### config.mk
export PLATFORM = ihp-sg13g2
export DESIGN_NAME = loop_over_all_nibbles
export DESIGN_NICKNAME = d
export VERILOG_FILES = /design/src/rtl/alu_pkg.sv /design/src/rtl/alu.sv /design/src/rtl/check_if_0xF.sv /design/src/rtl/loop_over_all_nibbles.sv
export SDC_FILE = /design/constraint.sdc
export NUM_CORES = 1
export LEC_CHECK = 0
export ABC_CLOCK_PERIOD_IN_PS = 2600
export BUFFER_PORTS_ARGS = -buffer_cell sg13g2_buf_2
export CELL_PAD_IN_SITES_DETAIL_PLACEMENT = 1
export CELL_PAD_IN_SITES_GLOBAL_PLACEMENT = 1
export CORE_UTILIZATION = 40
export CTS_CLUSTER_SIZE = 8
export DETAILED_ROUTE_END_ITERATION = 16
export GPL_TIMING_DRIVEN = 0
export HOLD_SLACK_MARGIN = 0.03
export MAX_ROUTING_LAYER = Metal4
export PLACE_DENSITY = 0.88
export SLEW_MARGIN = 10
export SYNTH_ARGS = -nofsm -noshare
export SYNTH_HDL_FRONTEND = slang
export SYNTH_HIERARCHICAL = 1
export SYNTH_SLANG_ARGS = --single-unit
### constraint.sdc
create_clock -name clk -period 2.6 [get_ports clk]
set_input_delay 0.52 -clock clk [delete_from_list [all_inputs] [get_ports clk]]
set_output_delay 0.52 -clock clk [all_outputs]
set_load 0.005 [all_outputs]
### src/rtl/alu_pkg.sv
// Shared types for the nibble-serial ALU: command encoding, control word,
// ALU argument/return payloads.
package alu_pkg;

    localparam int unsigned NIBBLE_W = 4;

    typedef enum logic [2:0] {
        ADD   = 3'd0,
        COMP  = 3'd1,
        AND   = 3'd2,
        OR    = 3'd3,
        XOR   = 3'd4,
        XNOR  = 3'd5,
        RSHFT = 3'd6
    } AluCmd;

    typedef struct packed {
        AluCmd cmd;
        logic  b_inv;
        logic  carry_disable;
        logic  carry_in;
    } AluCtrl;

    typedef struct packed {
        AluCtrl                ctrl;
        logic [NIBBLE_W-1:0]   d1;
        logic [NIBBLE_W-1:0]   d2;
    } AluArgs;

    typedef struct packed {
        logic [NIBBLE_W-1:0]   res;
        logic                  carry_out;
    } AluRet;

endpackage

### src/rtl/alu.sv
// Combinational single-nibble ALU.
// Ports: args (ctrl + d1/d2 nibbles) -> ret (res nibble + carry_out).
// ctrl.carry_in carries the running carry; it is gated by ctrl.carry_disable.
module alu
    import alu_pkg::*;
(
    input  AluArgs args,
    output AluRet  ret
);

    logic [NIBBLE_W-1:0] b;
    logic                cin;
    logic [NIBBLE_W:0]   sum_add;
    logic [NIBBLE_W:0]   sum_comp;

    assign b        = args.ctrl.b_inv ? ~args.d2 : args.d2;
    assign cin      = args.ctrl.carry_in & ~args.ctrl.carry_disable;
    assign sum_add  = {1'b0, args.d1} + {1'b0, b} + (NIBBLE_W+1)'(cin);
    assign sum_comp = {1'b0, args.d1} + {1'b0, ~b} + (NIBBLE_W+1)'(cin);

    // Command decode
    always_comb begin
        ret.res       = '0;
        ret.carry_out = 1'b0;
        case (args.ctrl.cmd)
            ADD:   {ret.carry_out, ret.res} = sum_add;
            COMP:  {ret.carry_out, ret.res} = sum_comp;
            AND:   ret.res = args.d1 & b;
            OR:    ret.res = args.d1 | b;
            XOR:   ret.res = args.d1 ^ b;
            XNOR:  ret.res = ~(args.d1 ^ b);
            RSHFT: begin
                // Shift right by one, carry enters at the top, bit 0 leaves.
                ret.res       = {cin, args.d2[NIBBLE_W-1:1]};
                ret.carry_out = args.d2[0];
            end
            default: begin
                ret.res       = '0;
                ret.carry_out = 1'b0;
            end
        endcase
    end

endmodule

### src/rtl/check_if_0xF.sv
// All-ones detector for one nibble.
// Ports: in[3:0] -> ret = &in.
module check_if_0xF
    import alu_pkg::*;
(
    input  logic [NIBBLE_W-1:0] in,
    output logic                ret
);

    assign ret = &in;

endmodule

### src/rtl/loop_over_all_nibbles.sv
// Nibble-serial ALU loop: processes a 32-bit word one nibble per clock,
// LSB->MSB (or MSB->LSB for RSHFT), with carry extension past the last
// significant nibble and optional equality-check mode.
// Ports:
//   clk, rst (sync, active-high)
//   loop_perm_to_count   0 = arm/preload, 1 = run
//   loop_nibbles_number  index of last significant nibble
//   ctrl                 AluCtrl command word
//   check_if_result_0xF  equality-check mode select (needs CHECK_0XF_EN)
//   word2_is_signed_and_negative  sign-extend B with ones past the last nibble
//   word1, word2         operands A, B
//   preinit_result       value loaded into result while armed
//   busy                 loop in progress
//   result, carry_out    registered result and carry / equality flag
// Config macro: CHECK_0XF_EN enables equality-check mode.
module loop_over_all_nibbles
    import alu_pkg::*;
#(
    parameter int unsigned NIBBLES = 8
)(
    input  logic                    clk,
    input  logic                    rst,
    input  logic                    loop_perm_to_count,
    input  logic [2:0]              loop_nibbles_number,
    input  AluCtrl                  ctrl,
    input  logic                    check_if_result_0xF,
    input  logic                    word2_is_signed_and_negative,
    input  logic [NIBBLES*4-1:0]    word1,
    input  logic [NIBBLES*4-1:0]    word2,
    input  logic [NIBBLES*4-1:0]    preinit_result,
    output logic                    busy,
    output logic [NIBBLES*4-1:0]    result,
    output logic                    carry_out
);

    localparam int unsigned WORD_W = NIBBLES * NIBBLE_W;

    logic [3:0]        counter_q;
    logic              was_last_q;
    logic [WORD_W-1:0] result_q;
    logic              carry_q;

    logic [2:0]        idx_c;
    logic              reverse_c;
    logic              last_nibble_c;
    logic              done_c;
    logic              chk_mode_c;
    logic              is_f_c;
    AluArgs            alu_args;
    AluRet             alu_ret;

    assign idx_c     = counter_q[2:0];
    assign reverse_c = (ctrl.cmd == RSHFT);
    assign busy      = loop_perm_to_count & ~counter_q[3];
    assign result    = result_q;
    assign carry_out = carry_q;

    // ALU operands: current nibble, running carry, B inverted for sign extension
    always_comb begin
        alu_args            = '0;
        alu_args.ctrl       = ctrl;
        alu_args.ctrl.b_inv = ctrl.b_inv | (word2_is_signed_and_negative & was_last_q);
        alu_args.ctrl.carry_in = carry_q;
        alu_args.d1         = word1[{idx_c, 2'b00} +: NIBBLE_W];
        alu_args.d2         = word2[{idx_c, 2'b00} +: NIBBLE_W];
    end

    alu u_alu (
        .args (alu_args),
        .ret  (alu_ret)
    );

`ifdef CHECK_0XF_EN
    assign chk_mode_c = check_if_result_0xF;

    check_if_0xF u_check_if_0xF (
        .in  (alu_ret.res),
        .ret (is_f_c)
    );
`else
    wire unused_check_mode = &{1'b0, check_if_result_0xF};
    assign chk_mode_c = 1'b0;
    assign is_f_c     = 1'b1;
`endif

    assign last_nibble_c = reverse_c ? (idx_c == 3'd0) : (idx_c == loop_nibbles_number);

    // Loop termination: overflow or check miss win, sign extension keeps going
    always_comb begin
        done_c = 1'b0;
        if (counter_q[3] || (chk_mode_c && !is_f_c)) begin
            done_c = 1'b1;
        end else if (word2_is_signed_and_negative) begin
            done_c = 1'b0;
        end else begin
            done_c = was_last_q & ~alu_ret.carry_out;
        end
    end

    // Counter, last flag, result and carry registers
    always_ff @(posedge clk) begin
        if (rst) begin
            counter_q  <= 4'b1000;
            was_last_q <= 1'b0;
            result_q   <= '0;
            carry_q    <= 1'b0;
        end else if (!loop_perm_to_count) begin
            counter_q  <= reverse_c ? {1'b0, loop_nibbles_number} : 4'd0;
            was_last_q <= 1'b0;
            result_q   <= preinit_result;
            if (!chk_mode_c) begin
                carry_q <= ctrl.carry_in;
            end
        end else begin
            if (done_c) begin
                counter_q[3] <= 1'b1;
            end else begin
                // Reverse step from index 0 wraps into the overflow bit.
                counter_q <= reverse_c ? counter_q - 4'd1 : counter_q + 4'd1;
            end
            if (last_nibble_c) begin
                was_last_q <= 1'b1;
            end
            if (busy) begin
                result_q[{idx_c, 2'b00} +: NIBBLE_W] <= alu_ret.res;
                carry_q <= chk_mode_c ? is_f_c : alu_ret.carry_out;
            end
        end
    end

endmodule

==> results of run 1 <==
## routing by layer
| metal | track usage (%) | wire [µm] | up-vias |
|---|---|---|---|
| Metal3 | 15.2 | 8990 | 199 |
| Metal1 | - | - | 2114 |
| Metal4 | 0.174 | 1340 | 0 |
| Metal5 | - | 0 | - |
| Metal2 | 28.1 | 12500 | 2150 |
## layout make-up
class	instances	share of cell area [%]
flip-flops and latches	38	20.8
inverters	25	1.56
clock inverters	2	0.121
plain buffers	32	5.55
repair buffers	212	22.7
clock buffers	9	1.46
multi-input cells	343	44.7
tie cells	38	3.08
## sequential cells by signal (all words and copies together) (netlist names)
name        count
was_last_q      1
counter_q       4
result         32
carry_out       1
## kinds of logic after synthesis
| kind of cell | after synthesis | synth area share [%] |
|---|---|---|
| AOI/OAI and AO/OA | 96 | 15.1 |
| xor gates and xnor gates | 18 | 4.07 |
| buffers and inverters | 58 | 9.33 |
| DFF | 38 | 29.0 |
| muxes | 33 | 14.3 |
| other | 1 | 0.113 |
| and+or+nand+nor | 196 | 28.1 |
## worst reg2reg max path, delay by kind of cell (launching register included)
| kind | cells | stage delay [ns] |
|---|---|---|
| flops | 1 | 0.22 |
| buf+inv | 9 | 0.92 |
| xor+xnor | 1 | 0.24 |
| compound gates | 2 | 0.30 |
| simple gates | 5 | 0.49 |
| mux | 2 | 0.35 |
## power by group through the flow
stage	Combinational [mW]	Sequential (mW)	Clock, mW
global placement	0.493	0.853	0
detailed placement	0.533	0.854	0
floorplan	0.336	0.851	0
CTS	0.599	0.845	0.275
global route	0.738	0.847	0.300
finish	0.688	0.846	0.271
## synthesized netlist by cell type (all sizes together), types with 7 or more instances
| cell | instances |
|---|---|
| buf | 33 |
| a22oi | 20 |
| mux2 | 17 |
| nor3 | 44 |
| o21ai | 19 |
| inv | 25 |
| mux4 | 16 |
| nor2 | 35 |
| a221oi | 8 |
| a21oi | 45 |
| nand4 | 7 |
| nand2b | 9 |
| nand2 | 41 |
| and3 | 13 |
| nand3 | 20 |
| nor2b | 11 |
| dfrbpq | 38 |
| xnor2 | 15 |
## timing repair
action | CTS | global route
setup buffers | 19 | 23
endpoints found under the setup margin | 37 | 37
gates resized for setup | 23 | 31
gates cloned | 0 | 0
pin swaps | 7 | 12
## layout by cell type, fill, tap and decap left out, types with 9 or more instances in the layout
master and count:
nand2b_1 9, a21oi_1 41, nor3_1 35, nand3_1 20, buf_2 147, dfrbpq_1 35, buf_8 16, nor3_2 9
a22oi_1 20, mux4_1 16, nor2b_1 10, xnor2_1 15, inv_1 25, tiehi 38, nor2_1 30, nand2_1 39
and3_1 13, mux2_1 14, buf_1 66, o21ai_1 19, buf_4 20
## worst max path at each step
stage                                          from                         to  slack (ns)
final                     counter_q[2]$_SDFFE_PP0P_     carry_out$_SDFFE_PP0P_       -0.04
after CTS                 counter_q[1]$_SDFFE_PP0P_  counter_q[2]$_SDFFE_PP0P_       0.009
after detailed placement  counter_q[0]$_SDFFE_PP0P_    result[26]$_SDFFE_PP0P_       -0.80
after floorplan                           word2[30]    result[26]$_SDFFE_PP0P_        0.37
after global routing      counter_q[2]$_SDFFE_PP0P_     carry_out$_SDFFE_PP0P_       -0.21
after global placement                    word2[14]    result[26]$_SDFFE_PP0P_       -0.21
==> results.ini, run 1 <==
[status]
status=finished with violations
violations=negative setup slack

[timing]
max_slew_margin_pct=80.8
fin_tns_setup_ns=-0.0684
min_period_ns=2.64
worst_pin_slew_ns=0.481
fmax_mhz=379
hold_viol_final=0
timing.hold.ws_ns=0.309
slew_violations=0
setup_ws_ns=-0.0384
drv_fanout=0
skew_ns=0.00597
setup-violations-final=4
fin_crit_sh_pct=101

[route]
final_antenna_net_count=0
drc_errors=0
vias=4463
drt-pass1-iter-count=5
drt_iter0_drc=350
routed_wl_um=22800
avgViaCountPerCell=6.38
wl_per_cell_um=32.6

[critical_path]
worstPathMaxFanout=8
cp.depth=19
r2r_start=counter_q[2]$_SDFFE_PP0P_
cp_top_family=buffers and inverters
rr_worst_depth=19
critPathSlowestCell=xnor2_1
crit_path_max_incr_delay_ns=0.24
crit_type=register to register
path_buf_inv=9
crit_required_ns=2.71
start_kind=register
crit_top_cell=buf_1
r2r-end=carry_out$_SDFFE_PP0P_
crit_chain=buf_16, buf_2, buf_2, buf_4, mux2_1, buf_1, xnor2_1, nand3_1, a22oi_1, nor3_2, a221oi_1, nand3_1, buf_1, buf_1, buf_1, buf_1, mux2_1, nor2_2, nor3_1
r2r_slack_ns=-0.04
cp.arrival_ns=2.74
crit_path_end_kind=register

[finish]
fin_util_pct=56.9
areaGrowthSynthToFinish_pct=39.6
seqCellArea_um2=1870
instances_no_fill=699
diodes=0
n_fill_cell=1155
multiInputGateArea_um2=4010
fin_nets=809
drive_gt1_share_pct=31.0
design_area_um2=8960

[logic_synthesis]
synth_cell_types=36
ys_seq_elements=38
synth_seq_area_share_pct=29.0
synthFlopType=dfrbpq_1
synth_cells=440
synth.area.top_cells=dfrbpq_1 (29%), mux4_1 (9.5%), a21oi_1 (6.2%)
yosysTopAreaCell=dfrbpq_1
synth_top_area_share_pct=29.0
avgSynthCellArea_um2=14.6
synth_warnings=4
syn-cell-area_um2=6420

[place]
dp_cells=648
dp_hpwl_um=16600
gp_congestion=0.664
place_area_um2=8180
io_buffers=140
pre_cts_slack_ns=-0.797

[pwr]
p_clk_share_pct=15.0
pwr-share-comb_pct=38.1
p_leak_nw=399
power_frac_seq_pct=46.9
power_switching_mw=0.512
swShare_pct=28.4
finalPower_mw=1.80
ir_worst_vdd_v=0.00523
intPower_mw=1.29
power_density_nw_per_um2=201

[clocking]
postCtsHoldBufs=0
cts_tree=done
clock_latency_ns=0.23
cts.htree.levels=3
cts_buffers=9
cts.sinks=38
cts.clk_slew.worst_paths_ns=0.05
cts.path.max_buffers=2
root_buffer=buf_4

[worst_hold_path]
worstHoldStart=result[21]$_SDFFE_PP0P_
min_delay_path_depth=2
hp-class=register to register
min_to=result[21]$_SDFFE_PP0P_

[floorplan]
start_util_pct=40.8
n_tap_cell=0
die_height_um=162
die_w_um=162
num_io_pins=144
rows=33
die_area_um2=26100
core_um2=15700

[global_route]
grt_usage_pct=14.6
overflow=0
antenna_found_initial=0
grt_pass1_vias=4411
grt_pass1_wl_um=31300
grt_max_degree=9

[flow_run]
max_cap_violations=0

Power figures use the tool's default switching activity.
==> inputs of run 2 (changes only) <==
--- a/config.mk
+++ b/config.mk
@@ -19,5 +19,4 @@
 export SLEW_MARGIN = 10
 export SYNTH_ARGS = -nofsm -noshare
 export SYNTH_HDL_FRONTEND = slang
-export SYNTH_HIERARCHICAL = 1
 export SYNTH_SLANG_ARGS = --single-unit
==> results.ini, run 2 <==
[finish]
drive_gt1_share_pct=25.3  ; -5.7 points
final_common_cell=buf_2
diodes=0  ; unchanged
seqCellArea_um2=1860  ; -0.29%
instances_no_fill=699  ; unchanged
areaGrowthSynthToFinish_pct=29.5
largest_reg_flops=32  ; unchanged
multiInputGateArea_um2=4220  ; +5.4%
final_cell_mix=buf_2 (149), buf_1 (53), o21ai_1 (52)
fin_util_pct=53.7  ; -3.2 points
fin_nets=809  ; unchanged
n_fill_cell=1243  ; +7.6%

[global_route]
grt_pass1_wl_um=32200  ; +2.8%
grt_pass1_vias=4421  ; +0.23%
overflow=0  ; unchanged
grt_usage_pct=14.9  ; +0.32 points
grt_max_degree=9  ; unchanged
antenna_found_initial=0  ; unchanged

[timing]
fin_crit_sh_pct=94.7  ; -6.8 points
worst_pin_slew_ns=0.518  ; +0.0369 ns
min_period_ns=2.46  ; -0.177 ns
max_slew_margin_pct=79.3  ; -1.5 points
fmax_mhz=406  ; +7.2%
setup-violations-final=0  ; -4
setup_ws_ns=0.139  ; +0.177 ns
slew_violations=0  ; unchanged
hold_viol_final=0  ; unchanged
skew_ns=0.00539  ; -0.000587 ns
drv_fanout=0  ; unchanged
grt_setup_unrepaired=false

[route]
final_antenna_net_count=0  ; unchanged
wl_per_cell_um=30.9  ; -5.2%
avgViaCountPerCell=6.25  ; -2.1%
dr_wl_metal3_um=8260  ; -8.1%
drt-pass1-iter-count=5  ; unchanged
vias=4368  ; -2.1%
wl_metal2_um=12300  ; -1.8%
drc_errors=0  ; unchanged
drt_iter0_drc=324  ; -7.4%
routed_wl_um=21600  ; -5.2%
routed-wl-metal4_um=1110  ; -17%

[status]
status=completed

[clocking]
cts_buffers=9  ; unchanged
root_buffer=buf_4
cts.htree.levels=3  ; unchanged
cts.path.max_buffers=2  ; unchanged
postCtsHoldBufs=0  ; unchanged
clock_latency_ns=0.23  ; about the same
cts.sinks=38  ; unchanged
cts.clk_slew.worst_paths_ns=0.04  ; about the same
cts_tree=done

[logic_synthesis]
synth_simple_gate_area_share_pct=27.5  ; -0.53 points
ys_seq_elements=38  ; unchanged
synth.area.top_cells=dfrbpq_1 (28%), o21ai_1 (7.1%), mux4_1 (6.9%)
synth_top_area_share_pct=28.1  ; -0.91 points
synth_warnings=1  ; -3
avgSynthCellArea_um2=13.8  ; -5.2%
synth_commonest_cells=o21ai_1 (52), nor2_1 (48), dfrbpq_1 (38)
synth_cells=479  ; +8.9%
synth_comb_area_leader=simple AND/OR/NAND/NOR gates
syn-cell-area_um2=6630  ; +3.3%
synth_compound_area_share_pct=19.8  ; +4.7 points
yosys.area_share.xor_xnor_pct=2.85  ; -1.2 points
synthFlopType=dfrbpq_1
synth_most_common_cell=o21ai_1
synth_cell_types=36  ; unchanged
synthMuxAreaShare_pct=13.2  ; -1.1 points
synth_seq_area_share_pct=28.1  ; -0.91 points
yosysTopAreaCell=dfrbpq_1

[worst_hold_path]
hp-class=register to register
min_delay_path_depth=2  ; unchanged
min_to=result[13]$_SDFFE_PP0P_
worstHoldStart=result[13]$_SDFFE_PP0P_

[critical_path]
r2r_start=counter_q[2]$_SDFFE_PP0P_
r2r-end=result[23]$_SDFFE_PP0P_
crit_path_end_kind=register
cp_top_family=buffers and inverters
crit_top_cell=buf_4
path_buf_inv=9  ; unchanged
start_kind=register
r2r_slack_ns=0.14  ; +0.18 ns
crit_path_max_incr_delay_ns=0.22  ; -0.02 ns
crit_chain=buf_16, buf_8, buf_4, buf_4, buf_4, mux4_1, mux2_1, buf_1, buf_2, xnor2_1, buf_2, nand3_1, nand4_1, a221oi_1, and3_1, buf_4, o21ai_1
critPathSlowestCell=dfrbpq_1
worstPathMaxFanout=8  ; unchanged
crit_required_ns=2.71  ; about the same
crit_type=register to register
rr_worst_depth=17  ; -2
cp.arrival_ns=2.57  ; -0.17 ns

[pwr]
power_switching_mw=0.454  ; -11%
p_clk_share_pct=16.4  ; +1.4 points
p_leak_nw=420  ; +5.3%
pwr-share-comb_pct=32.9  ; -5.2 points
power_frac_seq_pct=50.6  ; +3.7 points
finalPower_mw=1.67  ; -7.7%
intPower_mw=1.21  ; -6.3%
ir_worst_vdd_v=0.00219  ; -58%
swShare_pct=27.3  ; -1.1 points
power_density_nw_per_um2=194  ; -3.6%

[floorplan]
num_io_pins=144  ; unchanged
rows=33  ; unchanged
core_um2=16000  ; +1.5%
die_w_um=164  ; +1.3%
start_util_pct=41.5  ; +0.69 points
n_tap_cell=0  ; unchanged
die_area_um2=26800  ; +2.5%
die_height_um=164  ; +1.3%

[place]
gp_congestion=0.698  ; +5.2%
dp_cells=682  ; +5.2%
pre_cts_slack_ns=-0.224  ; +0.573 ns
io_buffers=138  ; -1.4%
dp_hpwl_um=18300  ; +9.9%

[flow_run]
max_cap_violations=0  ; unchanged

run 2: cell types whose count changed after synthesis, sizes merged, moves of 7 or more:
cell    delta
a21o       +7
a21oi     -18
a221oi    +10
and2      +15
and3       -7
buf        +8
inv        -8
nor2      +13
nor3      -30
o21ai     +33
or2       +13
run 2: kinds of logic (layout without fill, tap and decap cells):
family | count (synthesis) | in the layout
other | 1 | 38
AOI/OAI and AO/OA | 125 | 125
muxes | 35 | 35
buffers and inverters | 58 | 241
and+or+nand+nor | 209 | 209
xor gates and xnor gates | 13 | 13
DFF | 38 | 38
run 2: metrics by stage:
stage	hold WS, ns	TNS, ns	cell area [µm²]
2_1_floorplan	0.317	0	6900
3_3_place_gp	0.330	0	8150
3_5_place_dp	0.337	-2.80	8350
4_1_cts	0.350	0	8500
5_1_grt	0.371	0	8580
6_report	0.346	0	8580
run 2: final cells by class:
cell class / instances / area share [%]
Buffer: 41 / 5.37
Tie cell: 38 / 3.21
Clock buffer: 9 / 1.52
Multi-Input combinational cell: 382 / 49.2
Inverter: 17 / 1.10
Sequential cell: 38 / 21.7
Clock inverter: 2 / 0.127
Timing Repair Buffer: 172 / 17.8
run 2: per-layer routing:
metal / part of all wire, % / vias to the layer above / GRT usage [%]
Metal3: 38 / 190 / 14.7
Metal2: 57 / 2031 / 29.5
Metal4: 5.1 / 0 / 0.531
Metal5: 0 / - / -
Metal1: - / 2147 / -
run 2: tightest hold or removal path: stages, from the launching register on:
cell,delay (ns)
dfrbpq_1,0.18
nor2_1,0.06
a221oi_1,0.06
run 2: worst max path at each step:
stage | from | end | slack, ns | depth (start not counted)
after floorplan | word2[27] | result[19]$_SDFFE_PP0P_ | 0.53 | 10
after global placement | word2[27] | result[15]$_SDFFE_PP0P_ | 0.09 | 11
after detailed placement | counter_q[2]$_SDFFE_PP0P_ | result[23]$_SDFFE_PP0P_ | -0.22 | 17
after CTS | counter_q[0]$_SDFFE_PP0P_ | counter_q[2]$_SDFFE_PP0P_ | 0.005 | 14
after global routing | counter_q[2]$_SDFFE_PP0P_ | result[23]$_SDFFE_PP0P_ | 0.01 | 17
final | counter_q[2]$_SDFFE_PP0P_ | result[23]$_SDFFE_PP0P_ | 0.14 | 17
run 2: power by group through the flow:
| stage | registers (mW) | clock network [mW] | logic (mW) |
|---|---|---|---|
| after floorplan | 0.851 | 0 | 0.335 |
| after global placement | 0.852 | 0 | 0.487 |
| final | 0.844 | 0.274 | 0.548 |
| after detailed placement | 0.853 | 0 | 0.524 |
| after global routing | 0.846 | 0.299 | 0.597 |
| after CTS | 0.844 | 0.276 | 0.528 |
run 2: repair_timing:
action                                  CTS  global route
resized for setup                         3            10
setup buffers                             0             6
pin swaps                                 0             2
cloned                                    0             0
endpoints found under the setup margin   20            28
==> inputs of run 3 (changes only) <==
--- a/config.mk
+++ b/config.mk
@@ -16,6 +16,7 @@
 export HOLD_SLACK_MARGIN = 0.03
 export MAX_ROUTING_LAYER = Metal4
 export PLACE_DENSITY = 0.88
+export RECOVER_POWER = 50
 export SLEW_MARGIN = 10
 export SYNTH_ARGS = -nofsm -noshare
 export SYNTH_HDL_FRONTEND = slang
==> results.ini, run 3 (synthesis gave the netlist of run 2 again) <==
[finish]
largest_reg_flops=32  ; unchanged
final_cell_mix=buf_2 (116), buf_1 (86), o21ai_1 (52)
n_fill_cell=1257  ; +1.1%
drive_gt1_share_pct=20.5  ; -4.9 points
diodes=0  ; unchanged
design_area_um2=8520  ; -0.76%
areaGrowthSynthToFinish_pct=28.5
fin_util_pct=53.3  ; -0.41 points
fin_nets=809  ; unchanged
instances_no_fill=699  ; unchanged
final_common_cell=buf_2

[route]
vias=4375  ; +0.16%
routed_wl_um=21600  ; -0.35%
drc_errors=0  ; unchanged
drt_iter0_drc=344  ; +6.2%
wl_per_cell_um=30.8  ; -0.35%
avgViaCountPerCell=6.26  ; +0.16%
drt-pass1-iter-count=5  ; unchanged
final_antenna_net_count=0  ; unchanged

[floorplan]
start_util_pct=41.5  ; unchanged
rows=33  ; unchanged
num_io_pins=144  ; unchanged
core_um2=16000  ; unchanged
die_height_um=164  ; unchanged
die_w_um=164  ; unchanged
die_area_um2=26800  ; unchanged
n_tap_cell=0  ; unchanged

[flow_run]
max_cap_violations=0  ; unchanged

[pwr]
p_clk_share_pct=16.5  ; about the same
finalPower_mw=1.66  ; -0.62%
power_switching_mw=0.451  ; -0.81%
power_density_nw_per_um2=194  ; +0.15%
swShare_pct=27.2  ; -0.054 points
ir_worst_vdd_v=0.00197  ; -10%
intPower_mw=1.21  ; -0.54%
p_leak_nw=420  ; +0.17%
pwr-share-comb_pct=32.6  ; -0.3 points
power_frac_seq_pct=50.9  ; +0.3 points

[timing]
grt_setup_unrepaired=false
timing.hold.ws_ns=0.341  ; -0.00460 ns
fin_tns_setup_ns=0  ; unchanged
slew_violations=0  ; unchanged
setup_ws_ns=0.151  ; +0.0126 ns
max_slew_margin_pct=79.1  ; -0.22 points
min_period_ns=2.45  ; -0.0126 ns
setup-violations-final=0  ; unchanged
worst_pin_slew_ns=0.524  ; +0.00556 ns
drv_fanout=0  ; unchanged
skew_ns=0.00483  ; -0.000555 ns
fin_crit_sh_pct=94.2  ; -0.49 points
hold_viol_final=0  ; unchanged
fmax_mhz=408  ; +0.52%

[place]
io_buffers=138  ; unchanged
pre_cts_slack_ns=-0.224  ; unchanged
gp_congestion=0.698  ; unchanged
dp_cells=682  ; unchanged
place_area_um2=8350  ; unchanged
dp_hpwl_um=18300  ; unchanged

[clocking]
cts.sinks=38  ; unchanged
cts.htree.levels=3  ; unchanged
clock_latency_ns=0.23  ; about the same
cts_buffers=9  ; unchanged
cts_tree=done
postCtsHoldBufs=0  ; unchanged
cts.path.max_buffers=2  ; unchanged
cts.clk_slew.worst_paths_ns=0.04  ; about the same
root_buffer=buf_4

[global_route]
grt_usage_pct=14.9  ; unchanged
grt_pass1_wl_um=32200  ; unchanged
grt_pass1_vias=4421  ; unchanged
grt_max_degree=9  ; unchanged
antenna_found_initial=0  ; unchanged
overflow=0  ; unchanged

[critical_path]
crit_path_end_kind=register
worstPathMaxFanout=8  ; unchanged
start_kind=register
cp_top_family=buffers and inverters
crit_chain=buf_16, buf_8, buf_4, buf_4, buf_4, mux4_1, mux2_1, buf_1, buf_2, xnor2_1, buf_2, nand3_1, nand4_1, a221oi_1, and3_1, buf_4, o21ai_1
path_buf_inv=9  ; unchanged
crit_top_cell=buf_4
crit_path_max_incr_delay_ns=0.22  ; about the same
crit_required_ns=2.71  ; about the same
crit_type=register to register
cp.arrival_ns=2.55  ; -0.02 ns
critPathSlowestCell=dfrbpq_1

[status]
status=completed

[worst_hold_path]
hp-class=register to register

run 3: cell types whose count changed in the layout (fill, tap and decap cells not counted):
cell	before	now
a21oi_1	24	25
a21oi_2	3	2
buf_1	53	86
buf_2	149	116
run 3: final timing paths:
kind                            cells after the start                      start  slack [ns]                       to
worst max-delay path                               17  counter_q[2]$_SDFFE_PP0P_        0.15  result[23]$_SDFFE_PP0P_
worst min-delay path                                2    result[13]$_SDFFE_PP0P_        0.34  result[13]$_SDFFE_PP0P_
worst max register to register                     17  counter_q[2]$_SDFFE_PP0P_        0.15  result[23]$_SDFFE_PP0P_
worst min register to register                      2    result[13]$_SDFFE_PP0P_        0.34  result[13]$_SDFFE_PP0P_
run 3: power by group through the flow:
stage,logic [mW],registers (mW),clock network [mW]
6_report,0.540,0.844,0.273
3_5_place_dp,0.524,0.853,0
3_3_place_gp,0.487,0.852,0
2_1_floorplan,0.335,0.851,0
5_1_grt,0.590,0.845,0.299
4_1_cts,0.528,0.844,0.276
run 3: tightest hold or removal path, stage by stage, from the launching register on:
cell	delay, ns
dfrbpq_1	0.18
nor2_1	0.06
a221oi_1	0.06
run 3: what timing repair did:
| action | CTS | global route |
|---|---|---|
| endpoints found under the hold margin | 0 | 0 |
| pin swaps | 0 | 2 |
| cloned | 0 | 0 |
| setup buffers | 0 | 6 |
| setup endpoints to repair | 20 | 28 |
| resized for setup | 3 | 10 |
run 3: layer usage:
| metal | share of wire, % | vias up | wire, µm | track usage, % |
|---|---|---|---|---|
| Metal4 | 5.9 | 0 | 1280 | 0.531 |
| Metal2 | 56 | 2033 | 12000 | 29.5 |
| Metal3 | 38 | 196 | 8250 | 14.7 |
| Metal5 | 0 | - | 0 | - |
| Metal1 | - | 2146 | - | - |
run 3: layout make-up:
class                      instances  area, µm²  share of cell area, %
timing repair buffer             172       1460                   17.2
buffer                            41        461                   5.41
multi-input combinational        382       4220                   49.5
clock buffer                       9        131                   1.53
sequential                        38       1860                   21.9
tie                               38        276                   3.24
inverter                          17       94.3                   1.11
clock inverter                     2       10.9                  0.128
